The PDK used here is IHP SG13G2 with a modified .lib file: the timing, capacitance and power values were changed, while the .lef, .gds and wire RC files are unchanged. All results below are for the modified .lib, and differ from what the original PDK gives.

==> config.mk <==
export PLATFORM = ihp-sg13g2
export DESIGN_NAME = cmos_capture_rgb565
export DESIGN_NICKNAME = d
export VERILOG_FILES = /design/src/rtl/cmos_capture_pkg.sv /design/src/rtl/sync_2ff.sv /design/src/rtl/cmos_capture_rgb565.sv
export SDC_FILE = /design/constraint.sdc
export NUM_CORES = 1
export LEC_CHECK = 0
export BUFFER_PORTS_ARGS = -buffer_cell sg13g2_buf_4
export CELL_PAD_IN_SITES_DETAIL_PLACEMENT = 1
export CELL_PAD_IN_SITES_GLOBAL_PLACEMENT = 1
export CORE_MARGIN = 20
export CORE_UTILIZATION = 48
export DETAILED_ROUTE_END_ITERATION = 8
export LIB_FILES = /design/modified/sg13g2_stdcell_typ_1p20V_25C.lib
export PLACE_DENSITY_LB_ADDON = 0.1
export SYNTH_ARGS = -nofsm -noshare
export SYNTH_HDL_FRONTEND = slang
export SYNTH_SLANG_ARGS = --single-unit
==> constraint.sdc <==
create_clock -name cam_pclk -period 3.3 [get_ports cam_pclk]
set_input_delay 0 -clock cam_pclk [delete_from_list [all_inputs] [get_ports cam_pclk]]
set_output_delay 0 -clock cam_pclk [all_outputs]
set_load 0.01 [all_outputs]
==> src/rtl/cmos_capture_pkg.sv <==
// Shared types and defaults for the CMOS RGB565 capture block.
package cmos_capture_pkg;

    localparam int RGB_W           = 16;
    localparam int DEF_H_PIXELS    = 480;
    localparam int DEF_V_LINES     = 272;
    localparam int DEF_SKIP_FRAMES = 10;

    typedef enum logic [1:0] {
        WAIT_INIT,
        WAIT_VS,
        SKIP,
        CAPTURE
    } cap_state_t;

endpackage

==> src/rtl/sync_2ff.sv <==
// Two-flop single-bit synchroniser with asynchronous active-low reset to 0.
module sync_2ff (
    input  logic clk,
    input  logic rst_n,
    input  logic d,
    output logic q
);

    logic meta;

    always_ff @(posedge clk or negedge rst_n) begin
        if (!rst_n) begin
            meta <= 1'b0;
            q    <= 1'b0;
        end else begin
            meta <= d;
            q    <= meta;
        end
    end

endmodule

==> src/rtl/cmos_capture_rgb565.sv <==
// Pairs CMOS sensor bytes into RGB565 words and forwards whole frames to the
// frame-buffer write FIFO once SDRAM is ready and the sensor has settled.
module cmos_capture_rgb565
    import cmos_capture_pkg::*;
#(
    parameter int H_PIXELS    = DEF_H_PIXELS,
    parameter int V_LINES     = DEF_V_LINES,
    parameter int SKIP_FRAMES = DEF_SKIP_FRAMES
) (
    input  logic             cam_pclk,
    input  logic             rst_n,
    input  logic             sdram_init_done,
    input  logic             cam_vsync,
    input  logic             cam_href,
    input  logic [7:0]       cam_data,
    output logic             sys_we,
    output logic [RGB_W-1:0] sys_data_in,
    output logic             frame_valid,
    output logic             frame_done,
    output logic             err_line,
    output logic             err_frame
);

    localparam int SKIP_W = (SKIP_FRAMES < 2) ? 1 : $clog2(SKIP_FRAMES + 1);

    logic              rst_sync_n;
    logic              init_ok;
    logic              vs_s0, href_s0, vs_d, href_d;
    logic [7:0]        data_s0, hi_byte;
    logic              hi_pending, in_frame;
    logic [10:0]       pix_cnt;
    logic [9:0]        line_cnt, line_cnt_closed;
    logic [SKIP_W-1:0] skip_cnt;
    logic              frame_start, frame_end, href_rise, href_fall;
    logic              line_open, frame_close;
    cap_state_t        state, state_next;

    // Reset is released synchronously so every register leaves reset on the same edge.
    sync_2ff u_rst_sync (.clk(cam_pclk), .rst_n(rst_n), .d(1'b1), .q(rst_sync_n));
    sync_2ff u_init_sync (.clk(cam_pclk), .rst_n(rst_sync_n), .d(sdram_init_done), .q(init_ok));

    assign frame_start     = vs_d & ~vs_s0;
    assign frame_end       = ~vs_d & vs_s0;
    assign href_rise       = href_s0 & ~href_d;
    assign href_fall       = href_d & ~href_s0;
    assign line_open       = (state == CAPTURE) && in_frame && (line_cnt < 10'(V_LINES));
    assign frame_close     = (state == CAPTURE) && in_frame && frame_end;
    // A line closing in the same cycle as the frame still counts toward that frame.
    assign line_cnt_closed = (href_fall && line_cnt != 10'h3FF) ? line_cnt + 10'd1 : line_cnt;

    always_ff @(posedge cam_pclk or negedge rst_sync_n) begin
        if (!rst_sync_n) state <= WAIT_INIT;
        else             state <= state_next;
    end

    always_comb begin
        state_next = state;
        case (state)
            WAIT_INIT: if (init_ok) state_next = WAIT_VS;
            WAIT_VS:   if (frame_start) state_next = (SKIP_FRAMES == 0) ? CAPTURE : SKIP;
            SKIP:      if (frame_start && skip_cnt == SKIP_W'(SKIP_FRAMES)) state_next = CAPTURE;
            CAPTURE:   state_next = CAPTURE;
            default:   state_next = WAIT_INIT;
        endcase
        if (!init_ok) state_next = WAIT_INIT;
    end

    always_ff @(posedge cam_pclk or negedge rst_sync_n) begin
        if (!rst_sync_n) begin
            vs_s0    <= 1'b0;
            href_s0  <= 1'b0;
            data_s0  <= 8'h00;
            vs_d     <= 1'b0;
            href_d   <= 1'b0;
            in_frame <= 1'b0;
            skip_cnt <= '0;
            line_cnt <= 10'd0;
        end else begin
            vs_s0   <= cam_vsync;
            href_s0 <= cam_href;
            data_s0 <= cam_data;
            vs_d    <= vs_s0;
            href_d  <= href_s0;
            if (frame_start)    in_frame <= 1'b1;
            else if (frame_end) in_frame <= 1'b0;
            if (state == WAIT_VS)
                skip_cnt <= '0;
            else if (state == SKIP && frame_end && skip_cnt != SKIP_W'(SKIP_FRAMES))
                skip_cnt <= skip_cnt + 1'b1;
            line_cnt <= frame_start ? 10'd0 : line_cnt_closed;
        end
    end

    // Even bytes are parked as the high half; each odd byte completes a pixel.
    always_ff @(posedge cam_pclk or negedge rst_sync_n) begin
        if (!rst_sync_n) begin
            hi_byte     <= 8'h00;
            hi_pending  <= 1'b0;
            pix_cnt     <= 11'd0;
            sys_we      <= 1'b0;
            sys_data_in <= '0;
            err_line    <= 1'b0;
        end else begin
            sys_we <= 1'b0;
            if (href_rise) begin
                pix_cnt    <= 11'd0;
                hi_byte    <= data_s0;
                hi_pending <= 1'b1;
            end else if (href_s0) begin
                if (hi_pending) begin
                    hi_pending <= 1'b0;
                    if (line_open && pix_cnt < 11'(H_PIXELS)) begin
                        sys_we      <= 1'b1;
                        sys_data_in <= {hi_byte, data_s0};
                    end
                    if (pix_cnt != 11'h7FF) pix_cnt <= pix_cnt + 11'd1;
                end else begin
                    hi_byte    <= data_s0;
                    hi_pending <= 1'b1;
                end
            end else if (href_fall) begin
                hi_pending <= 1'b0;
                if (hi_pending || (line_open && pix_cnt < 11'(H_PIXELS)))
                    err_line <= 1'b1;
            end
        end
    end

    always_ff @(posedge cam_pclk or negedge rst_sync_n) begin
        if (!rst_sync_n) begin
            frame_valid <= 1'b0;
            frame_done  <= 1'b0;
            err_frame   <= 1'b0;
        end else begin
            frame_valid <= (state_next == CAPTURE);
            frame_done  <= frame_close;
            if (frame_close && line_cnt_closed != 10'(V_LINES))
                err_frame <= 1'b1;
        end
    end

endmodule

==> ihp-sg13g2_excerpts/config.mk <==
# Excerpt of ihp-sg13g2/config.mk
# The design's config.mk overrides what is set with ?=.
export DONT_USE_CELLS += \
sg13g2_lgcp_1 \
sg13g2_sighold \
sg13g2_slgcp_1 \
sg13g2_dfrbp_2
export IO_PLACER_V ?= Metal2
export IO_PLACER_H ?= Metal3
export MIN_ROUTING_LAYER    ?= Metal2
export MAX_ROUTING_LAYER    ?= Metal5
==> ihp-sg13g2_excerpts/tech.lef <==
# Excerpt of ihp-sg13g2/lef/sg13g2_tech.lef
LAYER Metal2
  TYPE ROUTING ;
  DIRECTION VERTICAL ;
  PITCH 0.48 ;
  WIDTH 0.20 ;
END Metal2
LAYER Metal3
  TYPE ROUTING ;
  DIRECTION HORIZONTAL ;
  PITCH 0.42 ;
  WIDTH 0.20 ;
END Metal3
LAYER Metal4
  TYPE ROUTING ;
  DIRECTION VERTICAL ;
  PITCH 0.48 ;
  WIDTH 0.20 ;
END Metal4
LAYER Metal5
  TYPE ROUTING ;
  DIRECTION HORIZONTAL ;
  PITCH 0.42 ;
  WIDTH 0.20 ;
END Metal5
# Excerpt of ihp-sg13g2/lef/sg13g2_stdcell.lef
SITE CoreSite
  CLASS CORE ;
  SIZE 0.48 BY 3.78 ;
END CoreSite
==> ihp-sg13g2_excerpts/setRC.tcl <==
# Excerpt of ihp-sg13g2/setRC.tcl
# Resistance in kohm and capacitance in pF, per um of wire. Final timing uses extracted values instead.
set_layer_rc -layer Metal2 -resistance 2.53519E-03 -capacitance 1.69121E-04
set_layer_rc -layer Metal3 -resistance 1.54329E-03 -capacitance 1.82832E-04
set_layer_rc -layer Metal4 -resistance 6.31424E-04 -capacitance 1.66454E-04
set_layer_rc -layer Metal5 -resistance 6.84051E-04 -capacitance 8.57431E-05
set_wire_rc -signal -resistance 2.07259E-03 -capacitance 1.73072E-04
set_wire_rc -clock -resistance 2.48603E-03 -capacitance 1.44812E-04
==> ihp-sg13g2_excerpts/modified/cells.lib <==
/* modified .lib: these are not the original PDK's values */
/* An excerpt, not the whole library; the values are the modified ones that the flow read. Cells:
   for some kinds of gate, the type with the most total area after synthesis of the first run. It
   also covers part of the worst setup path after synthesis of the first run. Some of that path's
   arcs have their delay table, with only the index points near the path's slews and loads. Where
   several tables fit an arc's edges, the slowest sets its delay; tables that set no delay on this
   path are left out. The other tables are samples, cut to their first index points. Other cells,
   attributes and tables are omitted. */
/* /design/modified/sg13g2_stdcell_typ_1p20V_25C.lib (modified) */
library (sg13g2_stdcell_typ_1p20V_25C) {
  delay_model : table_lookup;
  capacitive_load_unit (1,pf);
  leakage_power_unit : "1pW";
  time_unit : "1ns";
  voltage_unit : "1V";
  nom_voltage : 1.2;
  power_lut_template (POWER_7x7ds1) {
    variable_1 : input_transition_time;
    variable_2 : total_output_net_capacitance;
  }
  lu_table_template (TIMING_DELAY_7x7ds1) {
    variable_1 : input_net_transition;
    variable_2 : total_output_net_capacitance;
  }
  power_lut_template (passive_POWER_7x1ds1) {
    variable_1 : input_transition_time;
  }
  cell (sg13g2_a21oi_1) {
    area : 9.072;
    cell_leakage_power : 193.466;
    pin (Y) {
      direction : "output";
      function : "!((A1*A2)+B1)";
      max_capacitance : 0.3;
      timing () {
        related_pin : "A1";
        timing_sense : negative_unate;
        timing_type : combinational;
        cell_rise (TIMING_DELAY_7x7ds1) {
          index_1 ("0.0186, 0.0966, 0.174");
          index_2 ("0.001, 0.0234");
          values ( \
            "0.0605142, 0.230527", \
            "0.0937157, 0.272399", \
            "0.11189, 0.307603" \
          );
        }
      }
    }
    pin (A1) {
      direction : "input";
      capacitance : 0.00226044;
      rise_capacitance : 0.00223944;
      fall_capacitance : 0.00228144;
    }
    pin (A2) {
      direction : "input";
      capacitance : 0.00228712;
      rise_capacitance : 0.00232187;
      fall_capacitance : 0.00225237;
    }
    pin (B1) {
      direction : "input";
      capacitance : 0.00215872;
      rise_capacitance : 0.0022116;
      fall_capacitance : 0.00210584;
    }
  }
  cell (sg13g2_and2_1) {
    area : 9.072;
    cell_leakage_power : 192.654;
    pin (X) {
      direction : "output";
      function : "(A*B)";
      max_capacitance : 0.3;
      timing () {
        related_pin : "A";
        timing_sense : positive_unate;
        timing_type : combinational;
        cell_rise (TIMING_DELAY_7x7ds1) {
          index_1 ("0.0186, 0.0966, 0.174");
          index_2 ("0.001, 0.0234");
          values ( \
            "0.0994462, 0.202623", \
            "0.147731, 0.252368", \
            "0.179416, 0.285293" \
          );
        }
      }
    }
    pin (A) {
      direction : "input";
      capacitance : 0.00177979;
      rise_capacitance : 0.00178106;
      fall_capacitance : 0.00177852;
    }
    pin (B) {
      direction : "input";
      capacitance : 0.00177528;
      rise_capacitance : 0.00181265;
      fall_capacitance : 0.00173792;
    }
  }
  cell (sg13g2_buf_16) {
    area : 45.36;
    cell_leakage_power : 1260.7;
    pin (X) {
      direction : "output";
      function : "A";
      max_capacitance : 4.8;
    }
    pin (A) {
      direction : "input";
      capacitance : 0.0151744;
      rise_capacitance : 0.0154289;
      fall_capacitance : 0.01492;
    }
  }
  cell (sg13g2_buf_4) {
    area : 14.5152;
    pin (X) {
      direction : "output";
      function : "A";
      max_capacitance : 1.2;
      timing () {
        related_pin : "A";
        timing_sense : positive_unate;
        timing_type : combinational;
        cell_fall (TIMING_DELAY_7x7ds1) {
          index_1 ("0.0966, 0.174");
          index_2 ("0.001, 0.0936, 0.156");
          values ( \
            "0.18072, 0.29875, 0.363131", \
            "0.22539, 0.347196, 0.41152" \
          );
        }
      }
    }
    pin (A) {
      direction : "input";
      capacitance : 0.00329491;
      rise_capacitance : 0.00343469;
      fall_capacitance : 0.00315515;
    }
  }
  cell (sg13g2_dfrbpq_1) {
    area : 48.9888;
    cell_leakage_power : 541.147;
    pin (Q) {
      direction : "output";
      function : "IQ";
      max_capacitance : 0.3;
      timing () {
        related_pin : "CLK";
        timing_sense : non_unate;
        timing_type : rising_edge;
        cell_fall (TIMING_DELAY_7x7ds1) {
          index_1 ("0.0186, 0.0966");
          index_2 ("0.001, 0.0234");
          values ( \
            "0.253027, 0.342954", \
            "0.314706, 0.404839" \
          );
        }
      }
    }
    pin (CLK) {
      direction : "input";
      capacitance : 0.00210496;
      rise_capacitance : 0.00225671;
      fall_capacitance : 0.00192791;
      internal_power () {
        rise_power (passive_POWER_7x1ds1) {
          index_1 ("0.0186, 0.0966");
          values ( \
            "0.0122619, 0.0118332" \
          );
        }
      }
    }
    pin (D) {
      direction : "input";
      capacitance : 0.00107891;
      rise_capacitance : 0.00107124;
      fall_capacitance : 0.00108659;
    }
    pin (RESET_B) {
      direction : "input";
      capacitance : 0.00386586;
      rise_capacitance : 0.00387341;
      fall_capacitance : 0.00385957;
    }
    ff (IQ,IQN) {
      clear : "RESET_B'";
      clocked_on : "CLK";
      next_state : "D";
    }
  }
  cell (sg13g2_inv_1) {
    area : 5.4432;
    cell_leakage_power : 82.5342;
    pin (Y) {
      direction : "output";
      function : "!(A)";
      max_capacitance : 0.3;
      timing () {
        related_pin : "A";
        timing_sense : negative_unate;
        timing_type : combinational;
        cell_rise (TIMING_DELAY_7x7ds1) {
          index_1 ("0.0186, 0.0966");
          index_2 ("0.001, 0.0234, 0.039");
          values ( \
            "0.0248833, 0.102725, 0.155046", \
            "0.0481984, 0.154129, 0.208534" \
          );
        }
      }
    }
    pin (A) {
      direction : "input";
      capacitance : 0.00235131;
      rise_capacitance : 0.00239374;
      fall_capacitance : 0.00230888;
    }
  }
  cell (sg13g2_mux2_1) {
    area : 18.144;
    cell_leakage_power : 236.485;
    pin (X) {
      direction : "output";
      function : "(!S*A0)+(S*A1)";
      max_capacitance : 0.3;
      timing () {
        related_pin : "S";
        timing_sense : negative_unate;
        timing_type : combinational;
        when : "(A0 * !A1)";
        cell_rise (TIMING_DELAY_7x7ds1) {
          index_1 ("0.0186, 0.0966, 0.174");
          index_2 ("0.001, 0.0234");
          values ( \
            "0.23228, 0.371456", \
            "0.299215, 0.4386", \
            "0.340842, 0.480175" \
          );
        }
      }
      internal_power () {
        related_pin : "S";
        rise_power (POWER_7x7ds1) {
          index_1 ("0.0186, 0.0966");
          index_2 ("0.001, 0.0234");
          values ( \
            "0.0117998, 0.0122946", \
            "0.0116811, 0.0121507" \
          );
        }
      }
    }
    pin (A0) {
      direction : "input";
      capacitance : 0.00297519;
      rise_capacitance : 0.00302062;
      fall_capacitance : 0.00292975;
    }
    pin (A1) {
      direction : "input";
      capacitance : 0.00308653;
      rise_capacitance : 0.00313178;
      fall_capacitance : 0.00304128;
    }
    pin (S) {
      direction : "input";
      capacitance : 0.00540383;
      rise_capacitance : 0.00545335;
      fall_capacitance : 0.00535431;
    }
  }
  cell (sg13g2_nand4_1) {
    area : 10.8864;
    cell_leakage_power : 77.836;
    pin (Y) {
      direction : "output";
      function : "!(A*B*C*D)";
      max_capacitance : 0.3;
      timing () {
        related_pin : "D";
        timing_sense : negative_unate;
        timing_type : combinational;
        cell_fall (TIMING_DELAY_7x7ds1) {
          index_1 ("0.0966, 0.174, 0.3294, 0.6408");
          index_2 ("0.001, 0.0234, 0.039");
          values ( \
            "0.168631, 0.449477, 0.639987", \
            "0.196075, 0.485826, 0.67717", \
            "0.236359, 0.548723, 0.744879", \
            "0.290833, 0.654684, 0.864282" \
          );
        }
      }
    }
    pin (A) {
      direction : "input";
      capacitance : 0.00295716;
      rise_capacitance : 0.00298954;
      fall_capacitance : 0.00292477;
    }
    pin (B) {
      direction : "input";
      capacitance : 0.00310065;
      rise_capacitance : 0.00320019;
      fall_capacitance : 0.0030011;
    }
    pin (C) {
      direction : "input";
      capacitance : 0.00311994;
      rise_capacitance : 0.00323257;
      fall_capacitance : 0.00300731;
    }
    pin (D) {
      direction : "input";
      capacitance : 0.00308932;
      rise_capacitance : 0.00321491;
      fall_capacitance : 0.00296374;
    }
  }
  cell (sg13g2_nor2_1) {
    area : 7.2576;
    cell_leakage_power : 93.7036;
    pin (Y) {
      direction : "output";
      function : "!(A+B)";
      max_capacitance : 0.3;
      internal_power () {
        related_pin : "B";
        rise_power (POWER_7x7ds1) {
          index_1 ("0.0186, 0.0966, 0.174");
          index_2 ("0.001, 0.0234");
          values ( \
            "0.00285555, 0.00338965", \
            "0.00274891, 0.00306585", \
            "0.0029459, 0.00303757" \
          );
        }
      }
    }
    pin (A) {
      direction : "input";
      capacitance : 0.00252376;
      rise_capacitance : 0.00250011;
      fall_capacitance : 0.00254742;
    }
    pin (B) {
      direction : "input";
      capacitance : 0.00242282;
      rise_capacitance : 0.002484;
      fall_capacitance : 0.00236163;
    }
  }
  cell (sg13g2_nor4_2) {
    area : 21.7728;
    pin (Y) {
      direction : "output";
      function : "!(A+B+C+D)";
      max_capacitance : 0.6;
      timing () {
        related_pin : "C";
        timing_sense : negative_unate;
        timing_type : combinational;
        cell_rise (TIMING_DELAY_7x7ds1) {
          index_1 ("0.0966, 0.174");
          index_2 ("0.001, 0.0468");
          values ( \
            "0.218813, 0.745995", \
            "0.249052, 0.792142" \
          );
        }
      }
    }
    pin (A) {
      direction : "input";
      capacitance : 0.00477987;
      rise_capacitance : 0.00472465;
      fall_capacitance : 0.00483508;
    }
    pin (B) {
      direction : "input";
      capacitance : 0.00474524;
      rise_capacitance : 0.00473084;
      fall_capacitance : 0.00475963;
    }
    pin (C) {
      direction : "input";
      capacitance : 0.00470781;
      rise_capacitance : 0.00473112;
      fall_capacitance : 0.0046845;
    }
    pin (D) {
      direction : "input";
      capacitance : 0.0045932;
      rise_capacitance : 0.0047465;
      fall_capacitance : 0.00443989;
    }
  }
  cell (sg13g2_o21ai_1) {
    area : 9.072;
    cell_leakage_power : 219.087;
    pin (Y) {
      direction : "output";
      function : "!((A1+A2)*B1)";
      max_capacitance : 0.3;
      timing () {
        related_pin : "A1";
        timing_sense : negative_unate;
        timing_type : combinational;
        cell_rise (TIMING_DELAY_7x7ds1) {
          index_1 ("0.0186, 0.0966");
          index_2 ("0.001, 0.0234, 0.039");
          values ( \
            "0.082215, 0.275061, 0.40711", \
            "0.117278, 0.314919, 0.447317" \
          );
        }
      }
    }
    pin (A1) {
      direction : "input";
      capacitance : 0.00286582;
      rise_capacitance : 0.00294455;
      fall_capacitance : 0.00278708;
    }
    pin (A2) {
      direction : "input";
      capacitance : 0.00283951;
      rise_capacitance : 0.00299841;
      fall_capacitance : 0.00268061;
    }
    pin (B1) {
      direction : "input";
      capacitance : 0.00272819;
      rise_capacitance : 0.00280468;
      fall_capacitance : 0.00265169;
    }
  }
  cell (sg13g2_or2_1) {
    area : 9.072;
    cell_leakage_power : 182.683;
    pin (X) {
      direction : "output";
      function : "(A+B)";
      max_capacitance : 0.3;
      timing () {
        related_pin : "A";
        timing_sense : positive_unate;
        timing_type : combinational;
        cell_rise (TIMING_DELAY_7x7ds1) {
          index_1 ("0.0186, 0.0966");
          index_2 ("0.001, 0.0234, 0.039");
          values ( \
            "0.0614397, 0.133352, 0.180694", \
            "0.101948, 0.174431, 0.22183" \
          );
        }
      }
    }
    pin (A) {
      direction : "input";
      capacitance : 0.00241938;
      rise_capacitance : 0.00241011;
      fall_capacitance : 0.00242863;
    }
    pin (B) {
      direction : "input";
      capacitance : 0.00225118;
      rise_capacitance : 0.00230198;
      fall_capacitance : 0.00220036;
    }
  }
  cell (sg13g2_tiehi) {
    area : 7.2576;
    cell_leakage_power : 79.5506;
    pin (L_HI) {
      direction : "output";
      function : "1";
    }
  }
  cell (sg13g2_xnor2_1) {
    area : 14.5152;
    cell_leakage_power : 259.04;
    pin (Y) {
      direction : "output";
      function : "!(A^B)";
      max_capacitance : 0.3;
      timing () {
        related_pin : "A";
        timing_sense : non_unate;
        timing_type : combinational;
        cell_rise (TIMING_DELAY_7x7ds1) {
          index_1 ("0.0186, 0.0966, 0.174");
          index_2 ("0.001, 0.0234");
          values ( \
            "0.0957371, 0.32809", \
            "0.144211, 0.384706", \
            "0.174323, 0.433606" \
          );
        }
      }
    }
    pin (A) {
      direction : "input";
      capacitance : 0.0059591;
      rise_capacitance : 0.00599428;
      fall_capacitance : 0.00592392;
    }
    pin (B) {
      direction : "input";
      capacitance : 0.00539361;
      rise_capacitance : 0.00541619;
      fall_capacitance : 0.00537103;
    }
  }
}
# results with the modified .lib
# Cells and area after synthesis of the first run, for the excerpt's cell types
[synth_cells_by_type]
columns = ["cell_type", "count", "total_area_um2"]
rows = [
  ["dfrbpq_1", 74, 3625.2],
  ["mux2_1", 26, 471.7],
  ["nor2_1", 28, 203.2],
  ["nand4_1", 11, 119.8],
  ["a21oi_1", 13, 117.9],
  ["o21ai_1", 13, 117.9],
  ["xnor2_1", 7, 101.6],
  ["and2_1", 6, 54.4],
  ["inv_1", 9, 49.0],
  ["buf_16", 1, 45.4],
  ["nor4_2", 2, 43.5],
  ["buf_4", 2, 29.0],
  ["or2_1", 2, 18.1],
  ["tiehi", 1, 7.3],
  ["types not in the excerpt (15)", 68, 675.0],
  ["total", 263, 5679.1],
]

# Cell delays on the worst setup path before layout of the first run
# Ideal clock, no wire load.
[synth_launch]
path_kind = "register to register"
launch_clock_arrival_ns = 0.0000
[synth_path_arcs]
columns = ["cell_type", "arc", "edge_in_out", "input_slew_ns", "output_load_pF", "arc_delay_ns"]
rows = [
  ["dfrbpq_1", "CLK -> Q", "rise -> fall", 0.0000, 0.0196, 0.3127],
  ["nand4_1", "D -> Y", "fall -> rise", 0.1110, 0.0057, 0.1363],
  ["nand4_1", "D -> Y", "rise -> fall", 0.0993, 0.0047, 0.2158],
  ["nor4_2", "C -> Y", "fall -> rise", 0.1590, 0.0062, 0.3047],
  ["nand4_1", "D -> Y", "rise -> fall", 0.2414, 0.0032, 0.2424],
  ["buf_4", "A -> X", "fall -> fall", 0.1357, 0.0524, 0.2698],
  ["buf_16", "A -> X", "fall -> fall", 0.1028, 0.0505, 0.2011],
  ["mux2_1", "S -> X", "fall -> rise", 0.0510, 0.0011, 0.2605],
]
[synth_capture]
t_arrival_ns = 1.9434
t_required_ns = 3.0904
path_slack_ns = 1.1470

# results with the modified .lib
==> results of run 1 <==
-- per-stage QoR --
| stage | std cells | setup slack [ns] |
|---|---|---|
| 2_1_floorplan | 263 | 0.995 |
| 3_3_place_gp | 309 | 0.558 |
| 3_5_place_dp | 309 | 0.343 |
| 4_1_cts | 344 | 0.322 |
| 5_1_grt | 344 | 0.116 |
| 6_report | 344 | 0.336 |
-- cells in the final DEF, fill, tap and decap left out, drive strengths merged, types with 2 or more instances in the layout --
master and n:
dfrbpq 74, nand2b 8, nor3 10, nand3 5
nand4 11, or2 2, nor2 28, nor4 5
xnor2 7, and4 3, nor2b 11, a21oi 13
inv 9, xor2 7, buf 75, dlygate4sd3 12
o21ai 13, mux2 26, nand2 13, and2 6
-- per-layer routing --
layer   global-route usage, %  share of wire (%)
Metal5                      0                  0
Metal4                      0               0.25
Metal3                   8.94                 43
Metal2                   15.1                 57
-- what timing repair did --
| item | CTS | global route |
|---|---|---|
| hold endpoints to repair | 13 | 0 |
| hold buffers | 12 | 0 |
| setup buffers | 0 | 0 |
-- worst paths after layout --
| path | endpoint | slack, ns | cells after the start |
|---|---|---|---|
| worst min-delay path | data_s0[1]$_DFF_PN0_ | 0.23 | 2 |
| min in group asynchronous | u_rst_sync.q$_DFF_PN0_ | 0.37 | 2 |
| max in group asynchronous | u_init_sync.q$_DFF_PN0_ | 1.60 | 2 |
| worst min register to register | u_init_sync.q$_DFF_PN0_ | 0.34 | 0 |
| worst max register to register | sys_data_in[15]$_DFFE_PN0P_ | 0.34 | 6 |
| worst max-delay path | sys_data_in[15]$_DFFE_PN0P_ | 0.34 | 6 |
-- logic make-up (layout without fill, tap and decap cells) --
| family | count (synthesis) | after routing |
|---|---|---|
| other cells | 1 | 1 |
| buf+inv | 15 | 96 |
| flops | 74 | 74 |
| compound gates | 28 | 28 |
| mux | 26 | 26 |
| simple gates | 105 | 105 |
| xor+xnor | 14 | 14 |
-- power breakdown --
group | switching, mW | internal (mW) | total [mW]
sequential | 0.0285 | 1.40 | 1.43
combinational | 0.0400 | 0.0796 | 0.120
clock | 0.199 | 0.463 | 0.662
total | 0.267 | 1.95 | 2.21
-- final cells by class --
cell class / instances / share of cell area [%]
flip-flops and latches: 74 / 52.9
tie cells: 1 / 0.106
repair buffers: 64 / 12.1
inverters: 9 / 0.714
multi-input cells: 173 / 27.7
clock buffers: 23 / 6.51
-- sequential cells by signal (all words and copies together) (netlist names), 2 cells and up --
register / cells
sys_data_in: 16
pix_cnt: 11
line_cnt: 10
data_s0: 8
hi_byte: 8
skip_cnt: 4
state: 2
==> results.md, run 1 <==
* Post-synthesis compound-gate area fraction at 4.63%
* Mean post-synth cell area at 21.6 um2
* Area of the multi-input gates at 1900 um2
* Distinct cells, synth at 29
* Die Wd at 149 um
* Finished Core Util at 59.7%
* Crit path cell chain: nand4_1, nand4_1, nor4_2, nand4_1, buf_1, mux2_1
* Synth Cell Area at 5680 um2
* GRT Residual Overflow at 0
* Max-cap violations at 0
* Final Hold Viols at 0
* Largest net degree at the start of global routing at 17
* Seq. cell area at 3630 um2
* Yosys warns at 1
* Row cnt at 28
* Family with the most delay on the worst path: simple AND/OR/NAND/NOR gates
* Vias/cell at 6.01
* Dominant cells by area after synthesis: dfrbpq_1, mux2_1, nor2_1
* Tot GR Track Use at 5.83%
* Largest family of logic cells by synthesized area: simple AND/OR/NAND/NOR gates
* Worst slew pin tran at 0.727 ns
* Violation count after the first detailed-route iteration at 103
* Nets@finish at 353
* Vias in the first global route at 2278
* Critical Path Start Type: flop
* Detail Route Antenna Nets at 0
* Worst Hold Launch: cam_data[1]
* Total CTS buffers at 17
* Simple-Gate Fraction of Synth Area at 17.0%
* Critical Path RT at 3.71 ns
* Max-fanout violation count at 1
* Failing checks: fanout limit
* Design Power at 2.21 mW
* PostCTS Resize Cnt at 0
* XOR/XNOR share of the synthesized area at 3.58%
* Total number of vias at 2066
* Fin Hold WS at 0.232 ns
* Peak supply drop at 4.85 mV
* Fmax at 337 MHz
* Die ar. at 22100 um2
* Layout cell share with drive strength beyond 1 at 17.4%
* Yosys top cell by area: dfrbpq_1
* CTS Root Cell: buf_4
* Slowest CP cell: nand4_1
* Filler instances at 681
* Sequential area share after synthesis at 63.8%
* Tcrit/Tclk final at 89.8%
* HPWL Detailed at 6.45 mm
* Area Overhead vs Synth at 20.8%
* Worst Setup End Kind: flop
* Largest stage delay, worst path at 0.75 ns
* Starting Density at 49.5%
* Reg clk slew, reported paths at 0.07 ns
* Tap Count at 0
* Hold Path Class: in2reg
* Final setup violation count at 0
* First-pass GRT wire length at 14.4 mm
* Drt pass-1 iters at 4
* Top cells by count, synth: dfrbpq_1, nor2_1, mux2_1
* Reg2Reg Launch Point: pix_cnt[5]$_DFFE_PN0P_
* Initial antenna violation count at 0
* RSZ-0062 raised after global routing: false
* Metal2 WL at 4.94 mm
* Total negative slack at 0 ns
* Mapped Cells at 263
* Kind of critical path: reg2reg
* Slew margin rel. at 71.0%
* Port bufs at 33
* Worst Skew at 0.00561 ns
* Top cell type's share of synthesized area at 63.8%
* H-tree depth at 4
* GPL Wtd Cong at 0.519
* Antenna cells at 0
* CTS tree: built
* Power density over cell area at 323 nW/um2
* DRT Wirelength at 8.75 mm
* Routed wire per std cell at 25.4 um
* Placed Area at 6220 um2
* Post-route design area at 6860 um2
* Clk buf depth at 2
* Die H at 149 um
* Worst-path maximum fanout at 6
* Core Box Area at 11500 um2
* DRC violations left at 0
* Fin crit period at 2.96 ns
* Post-synthesis mux area share at 8.31%
* Critical Path Start: pix_cnt[5]$_DFFE_PN0P_
* Top-Level Pins at 34
* Worst-Skew Late Latency at 0.62 ns
* CTS sink cnt at 74
* Synthesized flop and latch total at 74
* Cell repeated most along the worst path: nand4_1
* Critical path arrival at 3.38 ns
* Leakage at 389 nW
* Metal4 WL at 22 um
* Mapped Nets at 276
* Metal3 Wirelength at 3.78 mm
* Outcome: finished, violations left
* WP buf/inv at 1
* Most common cell in the netlist: dfrbpq_1
* Final Max Tran Viols at 0
* Post-synth top flop: dfrbpq_1
Note: power is estimated with default switching activity, not from simulation.
==> run 2, diff against run 1 <==
--- a/config.mk
+++ b/config.mk
@@ -13,6 +13,8 @@
 export DETAILED_ROUTE_END_ITERATION = 8
 export LIB_FILES = /design/modified/sg13g2_stdcell_typ_1p20V_25C.lib
 export PLACE_DENSITY_LB_ADDON = 0.1
+export RECOVER_POWER = 100
+export SLEW_MARGIN = 20
 export SYNTH_ARGS = -nofsm -noshare
 export SYNTH_HDL_FRONTEND = slang
 export SYNTH_SLANG_ARGS = --single-unit
# results with the modified .lib
==> results.md, run 2 (synthesized netlist as in run 1, its figures left out) <==
* Slowest CP cell: nand4_1
* GRT Residual Overflow at 0 (unchanged)
* Vias/cell at 6.10 (+1.5%)
* Critical Path Start Type: flop
* Hold depth at 0 (-2)
* R2R depth at 6 (unchanged)
* Crit path cell chain: nand4_1, nand4_1, nor4_2, nand4_1, buf_2, mux2_1
* Place WS at 0.343 ns (unchanged)
* PostCTS Resize Cnt at 0 (unchanged)
* Row cnt at 28 (unchanged)
* First-pass GRT wire length at 14.4 mm (unchanged)
* Detail Route Antenna Nets at 0 (unchanged)
* GPL Wtd Cong at 0.519 (unchanged)
* Final Hold Viols at 0 (unchanged)
* Vias in the first global route at 2278 (unchanged)
* Final Max Tran Viols at 0 (unchanged)
* HPWL Detailed at 6.45 mm (unchanged)
* Max-fanout violation count at 1 (unchanged)
* RR Endpoint: sys_data_in[14]$_DFFE_PN0P_
* Worst-path maximum fanout at 8 (+2)
* Worst slew pin tran at 0.870 ns (+0.143 ns)
* Die H at 149 um (unchanged)
* Slew margin rel. at 65.3% (-5.7 points)
* CTS sink cnt at 74 (unchanged)
* Outcome: finished, violations left
* Antenna cells at 0 (unchanged)
* H-tree depth at 4 (unchanged)
* Kind of critical path: reg2reg
* Filler instances at 681 (unchanged)
* Final WS setup at 0.305 ns (-0.0308 ns)
* CTS tree: built
* Total CTS buffers at 17 (unchanged)
* Fmax at 334 MHz (-1.0%)
* WP buf/inv at 1 (unchanged)
* Area Overhead vs Synth at 20.3%
* Total number of vias at 2098 (+1.5%)
* Starting Density at 49.5% (unchanged)
* Tap Count at 0 (unchanged)
* Family with the most delay on the worst path: simple AND/OR/NAND/NOR gates
* Most common cell after layout, fill and taps aside: dfrbpq_1
* Worst-Skew Late Latency at 0.62 ns (about the same)
* Most frequent cells in the layout: dfrbpq_1, dlygate4sd2_1, nor2_1
* Failing checks: fanout limit
* Most flops, register: sys_data_in
* Tot GR Track Use at 5.83% (unchanged)
* Die Wd at 149 um (unchanged)
* Peak supply drop at 4.85 mV (about the same)
* Worst Setup End Kind: flop
* Reg clk slew, reported paths at 0.07 ns (about the same)
* Largest net degree at the start of global routing at 17 (unchanged)
* Cell repeated most along the worst path: nand4_1
* Initial antenna violation count at 0 (unchanged)
* Die ar. at 22100 um2 (unchanged)
* Hold Path Class: reg2reg
* Design Power at 2.21 mW (-0.31%)
* Power density over cell area at 323 nW/um2 (+0.11%)
* Violation count after the first detailed-route iteration at 107 (+3.9%)
* Critical Path RT at 3.72 ns (about the same)
* Port bufs at 33 (unchanged)
* Clk buf depth at 2 (unchanged)
* Postcts setup bufs at 0 (unchanged)
* Largest stage delay, worst path at 0.70 ns (-0.05 ns)
* Post-Place Cells at 309 (unchanged)
* DRT Wirelength at 8.82 mm (+0.86%)
* CTS Root Cell: buf_4
* Max-cap violations at 0 (unchanged)
* Critical path arrival at 3.42 ns (+0.04 ns)
* Largest register FFs at 16 (unchanged)
* Worst Skew at 0.00536 ns (-0.000254 ns)
* Layout cell share with drive strength beyond 1 at 7.56% (-9.9 points)
* Reg2Reg Launch Point: pix_cnt[5]$_DFFE_PN0P_
* Nets@finish at 353 (unchanged)
* Leakage at 387 nW (-0.60%)
* Worst Hold Launch: u_init_sync.meta$_DFF_PN0_
* Tcrit/Tclk final at 90.8% (+0.93 points)
* Total negative slack at 0 ns (unchanged)
* Drt pass-1 iters at 4 (unchanged)
* Top-Level Pins at 34 (unchanged)
* Reg2reg setup slack at 0.31 ns (-0.03 ns)
* Top flop regs: sys_data_in (16), pix_cnt (11), line_cnt (10)
* Routed wire per std cell at 25.6 um (+0.86%)
* Final Instance Count excl. Fillers at 344 (unchanged)
* Hold endpoint: u_init_sync.q$_DFF_PN0_
* Fin crit period at 2.99 ns (+0.0308 ns)
* Core Box Area at 11500 um2 (unchanged)
* Final setup violation count at 0 (unchanged)
* DRC violations left at 0 (unchanged)
* RSZ-0062 raised after global routing: false
## run 2: cell count changes in the layout (fill, tap and decap cells not counted)
cell / previous run / this run
buf_1: 18 / 19
buf_4: 34 / 1
nor3_2: 1 / 0
dlygate4sd2_1: 0 / 32
buf_2: 6 / 7
nor3_1: 9 / 10
buf_8: 17 / 16
## run 2: stage by stage
stage	hold WS (ns)	util [%]	instance area [um2]
6_report	0.341	59.5	6830
2_1_floorplan	0.0529	-	5680
3_5_place_dp	0.167	54.1	6220
5_1_grt	0.350	59.5	6830
3_3_place_gp	0.166	54.1	6220
4_1_cts	0.199	59.7	6860
## run 2: worst reg2reg max path: stages (launching register included)
cell      delay (ns)
dfrbpq_1        0.39
nand4_1         0.20
nand4_1         0.25
nor4_2          0.34
nand4_1         0.70
buf_2           0.53
mux2_1          0.37
## run 2: timing repair
item | in CTS | in global routing
hold endpoints to repair | 13 | 0
setup endpoints to repair | 0 | 0
hold buffers | 12 | 0
## run 2: worst max-delay path by stage
stage                                  endpoint                   start  slack (ns)  cells past startpoint
finish              sys_data_in[14]$_DFFE_PN0P_  pix_cnt[5]$_DFFE_PN0P_        0.31                      6
global route        sys_data_in[14]$_DFFE_PN0P_  pix_cnt[5]$_DFFE_PN0P_        0.08                      6
CTS                 sys_data_in[14]$_DFFE_PN0P_  pix_cnt[5]$_DFFE_PN0P_        0.32                      6
detailed placement  sys_data_in[14]$_DFFE_PN0P_  pix_cnt[5]$_DFFE_PN0P_        0.34                      6
global placement    sys_data_in[13]$_DFFE_PN0P_  pix_cnt[5]$_DFFE_PN0P_        0.56                      6
floorplan                  data_s0[0]$_DFF_PN0_  u_rst_sync.q$_DFF_PN0_        0.99                      0
## run 2: report_power, final
| group | switching [mW] | total (mW) | internal (mW) |
|---|---|---|---|
| Combinational | 0.0399 | 0.114 | 0.0742 |
| Sequential | 0.0272 | 1.43 | 1.40 |
| Clock | 0.199 | 0.662 | 0.463 |
## run 2: metal layers
| layer | routed length (um) | global-route usage [%] |
|---|---|---|
| Metal5 | 0 | 0 |
| Metal2 | 4920 | 15.1 |
| Metal3 | 3830 | 8.94 |
| Metal4 | 71 | 0 |
## run 2: cell type report
| class | instances | area (um2) | share of cell area, % |
|---|---|---|---|
| clock buffers | 23 | 446 | 6.54 |
| inverters | 9 | 49.0 | 0.717 |
| multi-input cells | 173 | 1890 | 27.7 |
| flip-flops and latches | 74 | 3630 | 53.1 |
| tie cells | 1 | 7.26 | 0.106 |
| repair buffers | 64 | 807 | 11.8 |
==> run 3, diff against run 2 <==
--- a/config.mk
+++ b/config.mk
@@ -17,4 +17,5 @@
 export SLEW_MARGIN = 20
 export SYNTH_ARGS = -nofsm -noshare
 export SYNTH_HDL_FRONTEND = slang
+export SYNTH_HIERARCHICAL = 1
 export SYNTH_SLANG_ARGS = --single-unit
# results with the modified .lib
==> results.md, run 3 <==
* Drt pass-1 iters at 4 (unchanged)
* Largest family of logic cells by synthesized area: simple AND/OR/NAND/NOR gates
* Power density over cell area at 327 nW/um2 (+1.2%)
* Post-synthesis compound-gate area fraction at 7.73% (+3.1 points)
* Slew margin rel. at 71.1% (+5.8 points)
* Fin crit period at 2.78 ns (-0.211 ns)
* Most common cell after layout, fill and taps aside: dfrbpq_1
* Port bufs at 33 (unchanged)
* DRC violations left at 0 (unchanged)
* Layout cell share with drive strength beyond 1 at 6.96% (-0.60 points)
* CTS Root Cell: buf_4
* Detail Route Antenna Nets at 0 (unchanged)
* Fmax at 359 MHz (+7.6%)
* Core Box Area at 11500 um2 (unchanged)
* Most frequent cells in the layout: dfrbpq_1, dlygate4sd2_1, nor2_1
* Reg clk slew, reported paths at 0.07 ns (about the same)
* H-tree depth at 4 (unchanged)
* CTS sink cnt at 74 (unchanged)
* Net Sw Power at 0.278 mW (+4.5%)
* Critical Path RT at 3.72 ns (about the same)
* Largest register FFs at 16 (unchanged)
* Final Hold Viols at 0 (unchanged)
* Violation count after the first detailed-route iteration at 103 (-3.7%)
* Critical path arrival at 3.21 ns (-0.21 ns)
* First-pass GRT wire length at 14.7 mm (+2.6%)
* Simple-Gate Fraction of Synth Area at 15.4% (-1.6 points)
* Total number of vias at 2120 (+1.0%)
* Sw Ratio at 12.5% (+0.45 points)
* Total CTS buffers at 17 (unchanged)
* Final WS setup at 0.516 ns (+0.211 ns)
* GRT Residual Overflow at 0 (unchanged)
* Max-fanout violation count at 1 (unchanged)
* Synth Cell Area at 5710 um2 (+0.48%)
* Row cnt at 28 (unchanged)
* Clock power frac at 30.0% (about the same)
* Nets@finish at 354 (+0.28%)
* Worst-Skew Late Latency at 0.63 ns (about the same)
* DRT Wirelength at 9.14 mm (+3.6%)
* Max-cap violations at 0 (unchanged)
* Metal3 Wirelength at 3.59 mm (-6.2%)
* HPWL Detailed at 6.54 mm (+1.4%)
* Initial antenna violation count at 0 (unchanged)
* Sequential area share after synthesis at 63.5% (-0.30 points)
* Worst Setup End Kind: flop
* Most common cell in the netlist: dfrbpq_1
* WP buf/inv at 1 (unchanged)
* Filler instances at 675 (-0.88%)
* Die Wd at 149 um (+0.17%)
* Family with the most delay on the worst path: simple AND/OR/NAND/NOR gates
* Post-Place Cells at 310 (+0.32%)
* Most flops, register: sys_data_in
* Kind of critical path: reg2reg
* Tcrit/Tclk final at 84.4% (-6.4 points)
* Worst slew pin tran at 0.725 ns (-0.145 ns)
* Final setup violation count at 0 (unchanged)
* Worst-path maximum fanout at 8 (unchanged)
* Top cell type's share of synthesized area at 63.5% (-0.30 points)
* Top cells by count, synth: dfrbpq_1, nor2_1, mux2_1, o21ai_1, a21oi_1
* Logic pwr share at 5.5% (+0.3 points)
* Yosys top cell by area: dfrbpq_1
* Area Overhead vs Synth at 19.1%
* Largest stage delay, worst path at 0.51 ns (-0.19 ns)
* Place WS at 0.617 ns (+0.275 ns)
* Outcome: finished, violations left
* Die H at 149 um (+0.17%)
* Metal2 WL at 5.51 mm (+12%)
* CTS tree: built
* Vias/cell at 6.14 (+0.76%)
* Mapped Cells at 268 (+1.9%)
* Yosys warns at 5 (+4)
* Hold Path Class: reg2reg
* Final Max Tran Viols at 0 (unchanged)
* GPL Wtd Cong at 0.502 (-3.3%)
* XOR/XNOR share of the synthesized area at 2.54% (-1.0 points)
* Synthesized flop and latch total at 74 (unchanged)
* Leakage at 391 nW (+1.0%)
* Metal4 WL at 32 um (-55%)
* Critical Path Start Type: flop
* Top-Level Pins at 34 (unchanged)
* Mapped Nets at 281 (+1.8%)
* Dominant cells by area after synthesis: dfrbpq_1, mux2_1, nor2_1
* Internal power at 1.94 mW (+0.20%)
* Final Instance Count excl. Fillers at 345 (+0.29%)
* Antenna cells at 0 (unchanged)
* Worst Skew at 0.00555 ns (+0.000196 ns)
* Die ar. at 22200 um2 (+0.35%)
* Post-synthesis mux area share at 7.63% (-0.68 points)
* Peak supply drop at 3.03 mV (-37%)
* Post-synth top flop: dfrbpq_1
* Starting Density at 49.7% (+0.24 points)
* Failing checks: fanout limit
* Mean post-synth cell area at 21.3 um2 (-1.4%)
* Vias in the first global route at 2299 (+0.92%)
* Clk buf depth at 2 (unchanged)
* Crit path cell chain: nor4_1, o21ai_1, nor3_2, nand3_1, buf_1, mux2_1
* Tot GR Track Use at 6.04% (+0.21 points)
* RSZ-0062 raised after global routing: false
* Flop pwr share at 64.5% (-0.3 points)
* Slowest CP cell: buf_1
* Largest net degree at the start of global routing at 17 (unchanged)
* Routed wire per std cell at 26.5 um (+3.3%)
* Tap Count at 0 (unchanged)
* Top flop regs: sys_data_in (16), pix_cnt (11), line_cnt (10)
* Total negative slack at 0 ns (unchanged)
* Distinct cells, synth at 32 (+10%)
==> run 3: cell types whose count changed after synthesis, sizes merged, moves of 4 or more <==
cell / delta
a21oi: +4
nand3: +5
nor2b: -4
o21ai: +7
==> run 3: kinds of logic after synthesis <==
kind of cell              after synthesis
other                                   1
DFF                                    74
and+or+nand+nor                        96
xor gates and xnor gates               10
buffers and inverters                  18
muxes                                  24
AOI/OAI and AO/OA                      45
==> run 3: power groups by stage <==
stage                     combinational, mW  clock [mW]  sequential, mW
after global placement                0.115           0            1.46
after floorplan                      0.0607           0            1.47
after detailed placement              0.118           0            1.46
after CTS                             0.129       0.682            1.44
final                                 0.121       0.667            1.43
after global routing                  0.133       0.718            1.44
==> run 3: worst paths after layout <==
| path | startpoint | end | slack [ns] | cells after the start |
|---|---|---|---|---|
| worst max-delay path | line_cnt[4]$_DFF_PN0_ | sys_data_in[12]$_DFFE_PN0P_ | 0.52 | 6 |
| worst min-delay path | u_init_sync/meta$_DFF_PN0_ | u_init_sync/q$_DFF_PN0_ | 0.34 | 0 |
| worst max register to register | line_cnt[4]$_DFF_PN0_ | sys_data_in[12]$_DFFE_PN0P_ | 0.52 | 6 |
| worst min register to register | u_init_sync/meta$_DFF_PN0_ | u_init_sync/q$_DFF_PN0_ | 0.34 | 0 |
| max in group asynchronous | u_rst_sync/q$_DFF_PN0_ | err_frame$_DFFE_PN0P_ | 1.68 | 2 |
| min in group asynchronous | rst_n | u_rst_sync/meta$_DFF_PN0_ | 0.58 | 2 |
==> run 3: area by class of cell <==
cell class	count	area, um2	area share (%)
sequential	74	3630	53.3
tie	1	7.26	0.107
clock buffer	23	446	6.57
inverter	11	59.9	0.881
timing repair buffer	61	777	11.4
multi-input combinational	175	1880	27.7
==> run 3: routing by layer <==
metal,track usage (%),up-vias,part of all wire [%]
Metal3,8.43,8,39
Metal1,-,1148,-
Metal5,0,-,0
Metal2,16.8,964,60
Metal4,0,0,0.35
==> run 3: repair_timing <==
action	4_1_cts	5_1_grt
hold buffers	12	0
endpoints found under the hold margin	13	0
setup endpoints to repair	0	0
gates resized for setup	0	0
setup buffers	0	0
==> run 3: per-stage QoR <==
stage,util [%],cell area [um2],total power [mW],hold WS (ns)
after floorplan,-,5710,1.53,0.0529
after global placement,53.9,6190,1.58,0.166
after detailed placement,53.9,6190,1.58,0.167
after CTS,59.5,6830,2.25,0.199
after global routing,59.2,6800,2.29,0.358
final,59.2,6800,2.22,0.337
